`src/rtl/inside_set_matcher.sv`:
```
`default_nettype none
// ============================================================================
// Module   : inside_set_matcher
// Purpose  : Sequential membership search over a DEPTH-entry table. Each
//            query scans one entry per cycle through a single comparator and
//            reports hit, lowest matching index and match count.
// Revision : 1.0 - initial release
// ============================================================================
module inside_set_matcher #(
  parameter int DEPTH = 16,
  parameter int WIDTH = 8,
  localparam int AW   = $clog2(DEPTH),
  localparam int CW   = AW + 1
) (
  input  logic             clk,
  input  logic             rst,
  input  logic             wr_en,
  input  logic [AW-1:0]    wr_addr,
  input  logic [WIDTH-1:0] wr_data,
  input  logic             clr,
  input  logic             q_valid,
  input  logic [WIDTH-1:0] q_key,
  output logic             q_ready,
  output logic             r_valid,
  input  logic             r_ready,
  output logic             r_hit,
  output logic [AW-1:0]    r_index,
  output logic [CW-1:0]    r_count,
  output logic             busy
);

  localparam logic [AW-1:0] LAST_IDX = AW'(DEPTH - 1);

  typedef enum logic [1:0] {
    S_IDLE = 2'd0,
    S_SCAN = 2'd1,
    S_DONE = 2'd2
  } state_t;

  state_t             state;
  state_t             state_n;
  logic [WIDTH-1:0]   mem [DEPTH];
  logic [DEPTH-1:0]   valid;
  logic [WIDTH-1:0]   key;
  logic [AW-1:0]      scan_idx;
  logic               match;
  logic               accept;

  // The one comparator: current scan entry against the latched key.
  assign match  = valid[scan_idx] && (mem[scan_idx] == key);
  assign accept = q_valid && q_ready;

  // Table contents have no reset; only the valid bits define occupancy.
  always_ff @(posedge clk) begin
    if (wr_en) begin
      mem[wr_addr] <= wr_data;
    end
  end

  // Valid bits: clr drops everything, a same-cycle write re-marks its entry.
  always_ff @(posedge clk or posedge rst) begin
    if (rst) begin
      valid <= '0;
    end else begin
      if (clr) begin
        valid <= '0;
      end
      if (wr_en) begin
        valid[wr_addr] <= 1'b1;
      end
    end
  end

  // FSM state register.
  always_ff @(posedge clk or posedge rst) begin
    if (rst) begin
      state <= S_IDLE;
    end else begin
      state <= state_n;
    end
  end

  // Next-state and handshake outputs.
  always_comb begin
    state_n = state;
    q_ready = 1'b0;
    r_valid = 1'b0;
    busy    = (state != S_IDLE);
    case (state)
      S_IDLE: begin
        q_ready = 1'b1;
        if (q_valid) begin
          state_n = S_SCAN;
        end
      end
      S_SCAN: begin
        if (scan_idx == LAST_IDX) begin
          state_n = S_DONE;
        end
      end
      S_DONE: begin
        r_valid = 1'b1;
        if (r_ready) begin
          state_n = S_IDLE;
        end
      end
      default: begin
        state_n = S_IDLE;
      end
    endcase
  end

  // Scan index, latched key and result accumulators.
  always_ff @(posedge clk or posedge rst) begin
    if (rst) begin
      key      <= '0;
      scan_idx <= '0;
      r_hit    <= 1'b0;
      r_index  <= '0;
      r_count  <= '0;
    end else begin
      case (state)
        S_IDLE: begin
          if (accept) begin
            key      <= q_key;
            scan_idx <= '0;
            r_hit    <= 1'b0;
            r_index  <= '0;
            r_count  <= '0;
          end
        end
        S_SCAN: begin
          if (match) begin
            r_count <= r_count + CW'(1);
            if (!r_hit) begin
              r_hit   <= 1'b1;
              r_index <= scan_idx;
            end
          end
          // Wraps to zero after the last entry, ready for the next query.
          scan_idx <= scan_idx + AW'(1);
        end
        default: begin
        end
      endcase
    end
  end

endmodule
`default_nettype wire

```
`config.mk`:
```
export PLATFORM = asap7
export DESIGN_NAME = inside_set_matcher
export DESIGN_NICKNAME = d
export VERILOG_FILES = /design/src/rtl/inside_set_matcher.sv
export SDC_FILE = /design/constraint.sdc
export NUM_CORES = 1
export LEC_CHECK = 0
export ABC_AREA = 1
export BUFFER_PORTS_ARGS = -buffer_cell BUFx2_ASAP7_75t_R
export CAP_MARGIN = 25
export CELL_PAD_IN_SITES_DETAIL_PLACEMENT = 0
export CELL_PAD_IN_SITES_GLOBAL_PLACEMENT = 1
export CORE_UTILIZATION = 50
export CORNER = BC
export CTS_CLUSTER_DIAMETER = 20
export DETAILED_ROUTE_END_ITERATION = 10
export PLACE_DENSITY_LB_ADDON = 0.25
export SYNTH_ARGS = -nofsm -noshare
export SYNTH_HDL_FRONTEND = slang
export SYNTH_SLANG_ARGS = --single-unit
```
`constraint.sdc`:
```
# times in ps, capacitances in fF
create_clock -name clk -period 360 [get_ports clk]
set_input_delay 36 -clock clk [delete_from_list [all_inputs] [get_ports clk]]
set_output_delay 36 -clock clk [all_outputs]
set_load 10 [all_outputs]
```
==> results.json <==
{
  "diodes": 0,
  "seq_power_share": 0.303,
  "p_switching_w": 0.00163,
  "path_clk_slew_ps": 15,
  "wl_m4_um": 175,
  "fin_worst_skew_ps": 4.46,
  "syn2layout_area_growth_pct": 8.41,
  "numPortBuffers": 38,
  "drt_wl_total_mm": 2.92,
  "grt_pass1_wl_mm": 4.52,
  "crit_path_frequent_cell": "NAND2x1",
  "yosysWarnings": 1,
  "drive_gt1_frac": 0.134,
  "crit_path_top_delay_cell": "DFFASRHQNx1",
  "crit_path_end_kind": "flip-flop",
  "synth_cells": 1102,
  "worstSetupPathType": "flip-flop to flip-flop",
  "postCtsSetupRepairBufs": 0,
  "hold_class": "input pin to async pin",
  "drt-wirelength-per-cell_um": 2.24,
  "ir_worst_vdd_v": 0.00993,
  "drc": 0,
  "slew-limit-headroom": 0.581,
  "ys_ff_latch": 168,
  "pwr-share-comb": 0.508,
  "r2r_cells": 12,
  "nets": 1196,
  "initial_core_util": 0.506,
  "grt_max_degree": 40,
  "die_x_um": 18.6,
  "die_h_um": 18.6,
  "syn_area_um2": 138,
  "reg2reg_from": "scan_idx[0]",
  "cts_buffer_depth": 2,
  "regToRegSetupSlack_ps": 27,
  "grt_usage": 0.105,
  "routabilityCongestion": 0.573,
  "grt_overflow": 0,
  "fillerInstances": 1483,
  "dpl.hpwl_mm": 2.05,
  "rsz0062_at_grt": "false",
  "period_needed_ps": 333,
  "slew_violations": 0,
  "crit_chain": "BUFx3 > NAND2x1 > OAI22x1 > OAI21x1 > AOI21x1 > NOR2x1 > XNOR2x2 > NAND2x1 > NOR2x1 > AOI21x1 > OAI21x1 > NAND2x1",
  "initialDrtViolationCount": 166,
  "arrival_ps": 381,
  "switching_share": 0.457,
  "core_um2": 272,
  "clk_latency_ps": 64,
  "hold_violations": 0,
  "slowest_delay_ps": 64,
  "synth_cell_types": 32,
  "final_antenna_net_count": 0,
  "fmax_mhz": 3000,
  "htree_levels": 4,
  "p_int_w": 0.00194,
  "cts_sinks": 168,
  "cap_violations": 0,
  "setup_violations": 0,
  "worst-path-max-fanout": 27,
  "required_ps": 408,
  "num_io_pins": 39,
  "grt_pass1_vias": 8378,
  "cts_inserted_buffers": 17,
  "via_count": 9366,
  "tritoncts": "done",
  "final.setup.worst_slack_ps": 26.9,
  "setup_tns_ps": 0,
  "yosysSeqAreaShare": 0.381,
  "pwr-share-clk": 0.189,
  "wl_m2_mm": 1.23,
  "die_area_um2": 346,
  "clock-root-buffer": "BUFx4",
  "min_period_over_period": 0.925,
  "rows": 61,
  "startpoint_type": "flip-flop",
  "dpl_worst_slack_ps": 30.8,
  "outcome": "finished, final reports clean",
  "p_leak_nw": 80.9,
  "wl_m3_mm": 1.48,
  "firstDrtPassIters": 4,
  "r2r-end": "r_index[2]",
  "tightest_slew_ps": 134,
  "synth_area_per_cell_um2": 0.125,
  "viasPerCell": 7.18,
  "p_per_area_mw_per_mm2": 23900
}
-- Yosys cell counts (all sizes together) --
cell	count	area [um2]
INV	125	5.57
AO21	151	13.2
NOR2	215	18.9
XOR2	2	0.321
TIEHI	1	0.0437
AO32	2	0.233
AOI22	2	0.292
DFFASRHQN	40	15.2
NAND3	16	2.57
AND2	28	2.45
NAND2	66	5.83
XNOR2	2	0.321
AOI211	7	1.22
NOR3	7	1.12
AOI21	59	6.88
OA211	1	0.117
OAI22	6	0.875
OA21	11	1.12
BUF	68	6.53
OAI21	107	12.5
AND3	58	5.07
DFFHQN	128	37.3
-- layout by cell type (no fill, tap or decap), types with 14 or more instances in the layout --
cell and instances:
OAI21x1 107, DFFASRHQNx1 40, BUFx2 58, NAND3x1 16, NAND2x1 65, NOR2x1 213, TIEHIx1 40, INVx1 123
DFFHQNx1 128, BUFx3 14, AND2x2 28, AO21x1 151, AOI21x1 59, AND3x1 58, BUFx10 16
-- worst max-delay path: cells and delay by family, from the launching register on --
kind / cells / cell delay, ps
buf+inv: 1 / 44
simple gates: 5 / 97
xor+xnor: 1 / 29
compound gates: 5 / 77
flops: 1 / 64
-- layout make-up --
class	instances	area [um2]	share of cell area
Sequential cell	168	52.5	0.352
Multi-Input combinational cell	740	73.0	0.489
Timing Repair Buffer	78	6.33	0.0424
Tap cell	122	3.56	0.0238
Clock inverter	13	2.48	0.0166
Inverter	125	5.57	0.0373
Clock buffer	19	4.04	0.0271
Tie cell	40	1.75	0.0117
-- how the worst max path moves through the flow --
stage | cells after the start | slack [ps] | from | to
final | 12 | 27 | scan_idx[0] | r_index[2]
after global routing | 12 | 18 | scan_idx[0] | r_index[2]
after CTS | 12 | 28 | scan_idx[0] | r_index[2]
after detailed placement | 12 | 31 | scan_idx[0] | r_index[1]
after global placement | 12 | 36 | scan_idx[0] | r_index[3]
after floorplan | 15 | 99 | scan_idx[0] | r_index[0]
-- power by group through the flow --
stage          clock, W  combinational, W  sequential [W]
6_report       0.000676           0.00181         0.00108
2_1_floorplan         0           0.00167         0.00107
4_1_cts        0.000680           0.00181         0.00108
3_3_place_gp          0           0.00179         0.00110
3_5_place_dp          0           0.00180         0.00110
5_1_grt        0.000703           0.00189         0.00109
-- layer usage --
metal / vias to the layer above / global-route usage / share of wire
M7: - / 0 / 0
M6: 0 / 0 / 0
M5: 0 / 0.0177 / 0.011
M4: 42 / 0.0165 / 0.060
M3: 396 / 0.219 / 0.51
M2: 5262 / 0.256 / 0.42
M1: 3666 / - / -
-- kinds of logic after synthesis --
| kind of cell | count (synthesis) | synth area share |
|---|---|---|
| AO/OA/AOI/OAI | 346 | 0.265 |
| XOR/XNOR | 4 | 0.00466 |
| buffers and inverters | 193 | 0.0879 |
| flip-flops | 168 | 0.381 |
| other | 1 | 0.000318 |
| AND/OR/NAND/NOR | 390 | 0.261 |
-- per-stage QoR --
stage | total power (W) | hold WS [ps] | utilization | area, um2 | cells
after floorplan | 0.00275 | 31.6 | - | 139 | 1141
after global placement | 0.00290 | 38.0 | 0.519 | 141 | 1253
after detailed placement | 0.00290 | 38.0 | 0.519 | 141 | 1253
after CTS | 0.00357 | 2.71 | 0.548 | 149 | 1305
after global routing | 0.00368 | 1.49 | 0.548 | 149 | 1305
final | 0.00357 | 0.597 | 0.548 | 149 | 1305
-- flip-flops by register name, indices dropped and copies added (netlist names) --
name	count
valid	16
r_hit	1
state	2
scan_idx	4
r_count	5
mem	128
r_index	4
key	8
-- timing repair --
| item | CTS | global route |
|---|---|---|
| resized for setup | 0 | 0 |
| hold buffers | 20 | 0 |
| endpoints found under the setup margin | 0 | 0 |
| hold endpoints to repair | 14 | 0 |
Note: power is estimated with default switching activity, not from simulation.
